<file path="src/rtl/fetch_unit_if.sv">
// Instruction-memory request/acknowledge bundle for the fetch stage.
// master: fetch unit (drives request/address); slave: instruction memory.
interface fetch_unit_if;
  logic        imem_req;
  logic [31:0] imem_addr;
  logic        imem_ack;
  logic [31:0] imem_rdata;

  modport master (output imem_req, output imem_addr,
                  input  imem_ack, input  imem_rdata);
  modport slave  (input  imem_req, input  imem_addr,
                  output imem_ack, output imem_rdata);
endinterface

</file>
<file path="src/rtl/fetch_unit.sv">
// Instruction-fetch stage driving the write side of the IF/ID register.
// Owns the PC, runs a req/ack handshake with instruction memory, and keeps
// one fetched instruction in a buffer until IF/ID takes it. Redirects that
// land while a request is outstanding park the FSM in DROP until the stale
// ack returns.
// Optional: define FETCH_STATS_EN to add the saturating o_bubble_cnt output.
module fetch_unit #(
  parameter logic [31:0] RESET_PC = 32'h0000_0000
) (
  input  logic               clk,
  input  logic               rst,          // asynchronous, active-low
  input  logic               stall_in,
  input  logic               redirect,
  input  logic        [31:0] redirect_pc,
  fetch_unit_if.master       imem,
  output logic        [31:0] o_com,
  output logic        [31:0] o_pc_plus4,
  output logic               o_write,
  output logic               o_flush
`ifdef FETCH_STATS_EN
  ,
  output logic        [31:0] o_bubble_cnt
`endif
);

  typedef enum logic [1:0] {
    IDLE = 2'd0,
    WAIT = 2'd1,
    DROP = 2'd2
  } state_t;

  state_t      state_q, state_d;
  logic [31:0] pc_q;
  logic [31:0] addr_q;       // address of the outstanding request
  logic        buf_valid_q;
  logic [31:0] buf_com_q;
  logic [31:0] buf_pc4_q;

  logic [31:0] pc_plus4;
  logic [31:0] redirect_tgt;
  logic        consume;
  logic        req_c;
  logic        issue;
  logic        fill;

  assign pc_plus4     = pc_q + 32'd4;  // wraps mod 2^32
  assign redirect_tgt = {redirect_pc[31:2], 2'b00};
  assign consume      = buf_valid_q & ~stall_in & ~redirect;

  // While reset is held the IF/ID side sees a bubble and memory sees no request.
  assign o_write        = rst & ~stall_in;
  assign o_flush        = ~rst | redirect | (~buf_valid_q & ~stall_in);
  assign o_com          = buf_com_q;
  assign o_pc_plus4     = buf_pc4_q;
  assign imem.imem_req  = rst & req_c;
  assign imem.imem_addr = (state_q == IDLE) ? pc_q : addr_q;

  // Next-state and request decode; a redirect in IDLE suppresses the request
  // so the new target is fetched in the following cycle.
  always_comb begin
    state_d = state_q;
    req_c   = 1'b0;
    issue   = 1'b0;
    fill    = 1'b0;
    case (state_q)
      IDLE: begin
        if (~redirect & (~buf_valid_q | consume)) begin
          req_c   = 1'b1;
          issue   = 1'b1;
          state_d = WAIT;
        end
      end
      WAIT: begin
        req_c = 1'b1;
        if (imem.imem_ack) begin
          state_d = IDLE;
          fill    = ~redirect;
        end else if (redirect) begin
          state_d = DROP;
        end
      end
      DROP: begin
        req_c = 1'b1;
        if (imem.imem_ack) begin
          state_d = IDLE;
        end
      end
      default: begin
        state_d = IDLE;
      end
    endcase
  end

  // FSM state register.
  always_ff @(posedge clk or negedge rst) begin
    if (!rst) begin
      state_q <= IDLE;
    end else begin
      state_q <= state_d;
    end
  end

  // PC and latched request address; redirect wins over a completing fetch.
  always_ff @(posedge clk or negedge rst) begin
    if (!rst) begin
      pc_q   <= RESET_PC;
      addr_q <= RESET_PC;
    end else begin
      if (redirect) begin
        pc_q <= redirect_tgt;
      end else if (fill) begin
        pc_q <= pc_plus4;
      end
      if (issue) begin
        addr_q <= pc_q;
      end
    end
  end

  // Single-entry instruction buffer feeding IF/ID.
  always_ff @(posedge clk or negedge rst) begin
    if (!rst) begin
      buf_valid_q <= 1'b0;
      buf_com_q   <= 32'h0;
      buf_pc4_q   <= 32'h0;
    end else begin
      if (redirect) begin
        buf_valid_q <= 1'b0;
      end else if (fill) begin
        buf_valid_q <= 1'b1;
        buf_com_q   <= imem.imem_rdata;
        buf_pc4_q   <= pc_plus4;
      end else if (consume) begin
        buf_valid_q <= 1'b0;
      end
    end
  end

`ifdef FETCH_STATS_EN
  function automatic logic [31:0] sat_inc(input logic [31:0] v);
    sat_inc = (v == 32'hFFFF_FFFF) ? v : v + 32'd1;
  endfunction

  logic [31:0] bubble_cnt_q;
  assign o_bubble_cnt = bubble_cnt_q;

  // Count bubble cycles presented to IF/ID, saturating at all-ones.
  always_ff @(posedge clk or negedge rst) begin
    if (!rst) begin
      bubble_cnt_q <= 32'h0;
    end else if (o_flush) begin
      bubble_cnt_q <= sat_inc(bubble_cnt_q);
    end
  end
`endif

endmodule

</file>
<file path="src/flat_wrapper.sv">
// flat-port wrapper written by rule: the top's interface ports become plain ports
module fetch_unit_flat 
#(
  parameter logic [31:0] RESET_PC = 32'h0000_0000
)
  (clk, rst, stall_in, redirect, redirect_pc, o_com, o_pc_plus4, o_write, o_flush, imem_imem_req, imem_imem_addr, imem_imem_ack, imem_imem_rdata);
  fetch_unit_if imem_i ();
  input  logic clk;
  input  logic rst;
  input  logic stall_in;
  input  logic redirect;
  input  logic        [31:0] redirect_pc;
  output logic        [31:0] o_com;
  output logic        [31:0] o_pc_plus4;
  output logic o_write;
  output logic o_flush;
  output wire logic [$bits(imem_i.imem_req)-1:0] imem_imem_req;
  output wire logic [$bits(imem_i.imem_addr)-1:0] imem_imem_addr;
  input wire logic [$bits(imem_i.imem_ack)-1:0] imem_imem_ack;
  input wire logic [$bits(imem_i.imem_rdata)-1:0] imem_imem_rdata;
  assign imem_imem_req = imem_i.imem_req;
  assign imem_imem_addr = imem_i.imem_addr;
  assign imem_i.imem_ack = imem_imem_ack;
  assign imem_i.imem_rdata = imem_imem_rdata;
  fetch_unit #(.RESET_PC(RESET_PC)) u_core (.clk(clk), .rst(rst), .stall_in(stall_in), .redirect(redirect), .redirect_pc(redirect_pc), .imem(imem_i), .o_com(o_com), .o_pc_plus4(o_pc_plus4), .o_write(o_write), .o_flush(o_flush));
endmodule
</file>
<file path="config.mk">
export PLATFORM = ihp-sg13g2
export DESIGN_NAME = fetch_unit_flat
export DESIGN_NICKNAME = d
export VERILOG_FILES = /design/src/rtl/fetch_unit_if.sv /design/src/rtl/fetch_unit.sv /design/src/flat_wrapper.sv
export SDC_FILE = /design/constraint.sdc
export NUM_CORES = 1
export LEC_CHECK = 0
export BUFFER_PORTS_ARGS = -buffer_cell sg13g2_buf_2
export CAP_MARGIN = 0
export CORE_MARGIN = 17
export CORE_UTILIZATION = 34
export DETAILED_ROUTE_END_ITERATION = 16
export HOLD_SLACK_MARGIN = 0.06
export SYNTH_ARGS = -nofsm -noshare
export SYNTH_HDL_FRONTEND = slang
export SYNTH_SLANG_ARGS = --single-unit
</file>
<file path="constraint.sdc">
create_clock -name clk -period 1.7 [get_ports clk]
set_input_delay 0.34 -clock clk [delete_from_list [all_inputs] [get_ports clk]]
set_output_delay 0.34 -clock clk [all_outputs]
set_load 0.02 [all_outputs]
</file>
Word-level counts from Yosys, hierarchy flattened
Cells that the tools add are included.
{"block": "totals", "output_inout_bits": 99, "word_cells": 47, "reg_bits": 131, "in_bits": 69}
{"block": "classes", "mux": 16, "addsub": 1, "n_eq_ne": 5, "n_reduce_logical": 6, "n_bitwise": 13}
{"operator": "$mux 32", "count": 3}
{"operator": "$add 32x3->32 const B", "count": 1}
{"operator": "$mux 2", "count": 4}
{"operator": "$mux 1", "count": 7}
{"operator": "$and 1x1->1", "count": 6}
{"operator": "$pmux 2 s3", "count": 1}
{"operator": "$ne 2x2->1 const B", "count": 2}
{"operator": "$not 1->1", "count": 4}
{"operator": "$ne 3x3->1 const B", "count": 1}
{"operator": "$or 1x1->1", "count": 3}
{"operator": "$reduce_and 3->1", "count": 1}
{"operator": "$reduce_bool 3->1", "count": 1}
{"operator": "$eq 2x1->1 const B", "count": 1}
{"operator": "$eq 2x2->1 const B", "count": 1}
{"operator": "$logic_not 2->1", "count": 1}
{"operator": "$pmux 1 s2", "count": 1}
{"operator": "$reduce_and 2->1", "count": 1}
{"operator": "$reduce_bool 2->1", "count": 1}
{"operator": "$reduce_or 2->1", "count": 1}

Logic depth before layout (Yosys ltp)
{"block": "logic_depth", "ltp_word": 8, "depth_mapped": 9, "mapped_depth_nobuf": 5}

Worst setup path before layout
No wires, ideal clock.
{"block": "synth_path", "kind": "input to output", "startpoint": "in redirect", "endpoint": "out imem_imem_req", "stages": 6, "setup_slack_ps": 384, "t_required_ps": 1360, "n_path_buf": 3, "t_arrival_ps": 976, "path_cell_list": "buf_1 > nand3b_1 > buf_1 > buf_1 > o21ai_1 > and2_1"}
{"block": "synth_via", "elab_chain_cells": 7}
{"item": "start, declared", "line": "flat_wrapper.sv:11", "rtl": "input logic redirect;"}
{"item": "$not 1->1 (no source line) *"}
{"item": "$and 1x1->1", "line": "fetch_unit.sv:48", "rtl": "assign consume = buf_valid_q & ~stall_in & ~redirect;"}
{"item": "$or 1x1->1", "line": "fetch_unit.sv:67", "rtl": "if (~redirect & (~buf_valid_q | consume)) begin"}
{"item": "$and 1x1->1 *", "line": "fetch_unit.sv:67"}
{"item": "$mux 1 *", "line": "fetch_unit.sv:67"}
{"item": "$pmux 1 s2 *", "line": "fetch_unit.sv:65", "rtl": "case (state_q)"}
{"item": "$and 1x1->1 *", "line": "fetch_unit.sv:55", "rtl": "assign imem.imem_req = rst & req_c;"}
{"item": "end, declared", "line": "flat_wrapper.sv:17", "rtl": "output wire logic [$bits(imem_i.imem_req)-1:0] imem_imem_req;"}
Every way passes the cells marked *; elsewhere a longest branch is shown, timed or not.

Worst setup path after layout
{"block": "layout_path", "startpoint": "reg u_core.state_q[1]", "endpoint": "out imem_imem_addr[3]"}
{"block": "layout_via", "elab_chain_cells": 2}
{"item": "start, declared", "line": "fetch_unit.sv:32", "rtl": "state_t state_q, state_d;"}
{"item": "start signal, assigned", "line": "fetch_unit.sv:99", "rtl": "state_q <= state_d;"}
{"item": "$logic_not 2->1", "line": "fetch_unit.sv:56", "rtl": "assign imem.imem_addr = (state_q == IDLE) ? pc_q : addr_q;"}
{"item": "$mux 32", "line": "fetch_unit.sv:56"}
{"item": "end, declared", "line": "flat_wrapper.sv:18", "rtl": "output wire logic [$bits(imem_i.imem_addr)-1:0] imem_imem_addr;"}
No other way between the ends.

==> results.yml <==
global_route:
  grt_pass1_wl_um: 37300
  grt_pass1_vias: 5280
  grt_max_degree: 17
  antenna_found_initial: 0
  gr-total-overflow: 0
  grt_usage: 0.0697
worst_setup_path:
  critPathMaxFanout: 6
  startpoint_type: "flip-flop"
  crit_family: "buffers and inverters"
  cp_data_arrival_time_ns: 1.30
  crit_path_end_kind: "primary output"
  crit_start: "u_core.state_q[1]"
  critPathBufInv: 3
  r2r_start: "u_core.pc_q[3]"
  critical_path.max_stage_delay_ns: 0.20
  critPathKind: "flip-flop to primary output"
  worstPathRequired_ns: 1.36
  cpMostUsedCell: "buf_2"
  crit_chain: "nor2_2 > buf_4 > buf_2 > mux2_2 > buf_2"
  cpMaxStageDelayCell: "dfrbpq_1"
clock_tree:
  cts_sinks: 125
  cts_buffers: 49
  cts_buffer_depth: 3
  clock_latency_ns: 0.37
  htree_levels: 5
  clk_pin_slew_ns: 0.02
  hold_buffers: 0
  cts_tree: "done"
  root_buffer: "buf_8"
worst_hold_path:
  min_from: "imem_imem_ack"
  hold_path_class: "primary input to flip-flop"
yosys:
  ys_ff_latch: 125
  synth_top_area_frac: 0.534
  synth_largest_area_cell: "dfrbpq_1"
  syn_avg_cell_area_um2: 19.6
  synth_area_um2: 11500
  syn_inst: 584
  synth_seq_area_share: 0.534
  synth_simple_gate_area_share: 0.129
  synth_comb_area_leader: "multiplexers"
  synthMuxAreaShare: 0.135
  synth.distinct_cells: 30
  ys_top_cells_by_area: "dfrbpq_1, mux2_1, o21ai_1, xnor2_1, nand2_1"
  netlist_top_cells_count: "dfrbpq_1, mux2_1, nand2_1"
  synth_ff_type: "dfrbpq_1"
  synth.most_common_cell: "dfrbpq_1"
  synth-compound-area-share: 0.0579
  ys.warnings.count: 1
  synth_xor_xnor_area_share: 0.0734
die:
  coreArea_um2: 33300
  rows: 48
  die_height_um: 218
  tap_cells: 0
  die_x_um: 218
  start_util: 0.345
  die_area_um2: 47400
  ios: 168
power:
  powerDensity_nw_per_um2: 806
  internal_power_mw: 9.02
  p_switching_mw: 2.67
  seq_power_share: 0.468
  switching_share: 0.228
  power_mw: 11.7
  peakVddDrop_uv: 14700
  p_comb_frac: 0.196
  power_frac_clock: 0.336
  leakage_nw: 1280
drt:
  drtPass1Iterations: 6
  viasPerCell: 5.80
  drc: 0
  drtIter0Drc: 225
  ant_nets: 0
  drt-total-wl_um: 24800
  avgRoutedWirePerCell_um: 29.9
  dr_total_vias: 4810
placement:
  gp_congestion: 0.515
  dp_hpwl_um: 19100
  port_buffers: 161
run:
  max-cap-violations: 0
sta:
  drv_fanout: 1
  finClkSkew_ns: 0.00476
  drv_slew: 0
  maxSlewHeadroom: 0.845
  rsz0062_at_grt: "yes"
  timing.setup.tns_ns: 0
  min_period_over_period: 0.966
  worst_slew_pin_slew_ns: 0.390
  final-setup-viol-count: 0
  hold_violations: 0
  timing.final.crit_period_ns: 1.64
  fmax_mhz: 609
outcome:
  status: "finished, violations left"
  violations: "fanout limit"
finish:
  synthToLayoutAreaGrowth_pct: 26.3
  fin_util: 0.436
  nFillCells: 1967
  n_antenna_cell: 0
  nets: 898
  drive_gt1_frac: 0.284
[flip-flops by register name, indices dropped and copies added (netlist names)]
register	count
u_core.pc_q	30
u_core.addr_q	30
u_core.o_pc_plus4	30
u_core.o_com	32
u_core.buf_valid_q	1
u_core.state_q	2
[layer usage]
metal,global-route usage,vias to the layer above,wire length [µm]
Metal5,0,-,0
Metal3,0.124,58,12200
Metal1,-,2566,-
Metal4,0,0,290
Metal2,0.157,2186,12300
[placed cells by master (no fill, tap or decap), types with 2 or more instances in the layout]
cell type	count
xnor2_1	42
inv_1	9
mux2_1	83
nand3b_1	2
xor2_1	16
nand2_1	81
buf_4	6
dfrbpq_1	125
nor4_1	14
buf_8	34
nor2b_1	4
nor2_1	11
buf_16	16
o21ai_1	70
nor4_2	3
nor3_1	12
a21oi_1	2
or2_1	5
nand3_1	11
mux2_2	2
and2_1	6
buf_1	78
and4_1	4
nand4_1	12
tielo	4
buf_2	173
[logic make-up after synthesis]
family,after synthesis
AND/OR/NAND/NOR,168
buffers and inverters,74
other,1
AO/OA/AOI/OAI,73
XOR/XNOR,58
flip-flops,125
multiplexers,85
[worst register-to-register path, stage delays in order, from the launching register on]
cell and delay, ns:
dfrbpq_1 0.27, and4_1 0.24, nand4_1 0.11, buf_1 0.17, buf_2 0.16, nor4_1 0.20
xnor2_1 0.13, o21ai_1 0.11
[through the flow]
stage / std cells / hold slack, ns / cell area [µm²] / setup WS [ns]
floorplan: 587 / 0.262 / 11500 / 0.384
global placement: 777 / 0.271 / 12900 / 0.220
detailed placement: 777 / 0.275 / 12900 / 0.154
CTS: 829 / 0.113 / 14500 / 0.0159
global route: 830 / 0.107 / 14500 / -0.0419
finish: 830 / 0.132 / 14500 / 0.0583
[repair_timing]
item | CTS | global route
endpoints found under the setup margin | 19 | 19
gates resized for setup | 2 | 4
setup buffers | 0 | 1
pin swaps | 0 | 1
[final timing paths]
kind	depth (start not counted)	slack, ns	end
worst min-delay path	2	0.13	u_core.state_q[1]
worst max register to register	7	0.17	u_core.o_pc_plus4[27]
worst max-delay path	5	0.06	imem_imem_addr[3]
min in group asynchronous	1	0.23	u_core.buf_valid_q
worst min register to register	2	0.28	u_core.o_pc_plus4[12]
max in group asynchronous	4	0.86	u_core.o_com[30]
[cell type report]
class                   instances  area [µm²]  area share
repair buffers                258        2250       0.155
multi-input cells             384        4530       0.313
flip-flops and latches        125        6120       0.423
inverters                       7        39.9     0.00275
clock inverters                 3        16.3     0.00113
clock buffers                  49        1500       0.104
tie cells                       4        29.0     0.00200
[power by group through the flow]
stage / Sequential, mW / Combinational [mW] / Clock, mW
final: 5.47 / 2.29 / 3.92
after CTS: 5.47 / 2.33 / 3.96
after global routing: 5.54 / 2.50 / 4.11
after global placement: 5.47 / 2.30 / 0
after detailed placement: 5.49 / 2.31 / 0
after floorplan: 5.76 / 1.07 / 0
No activity file was read; power rests on OpenSTA's default activity.
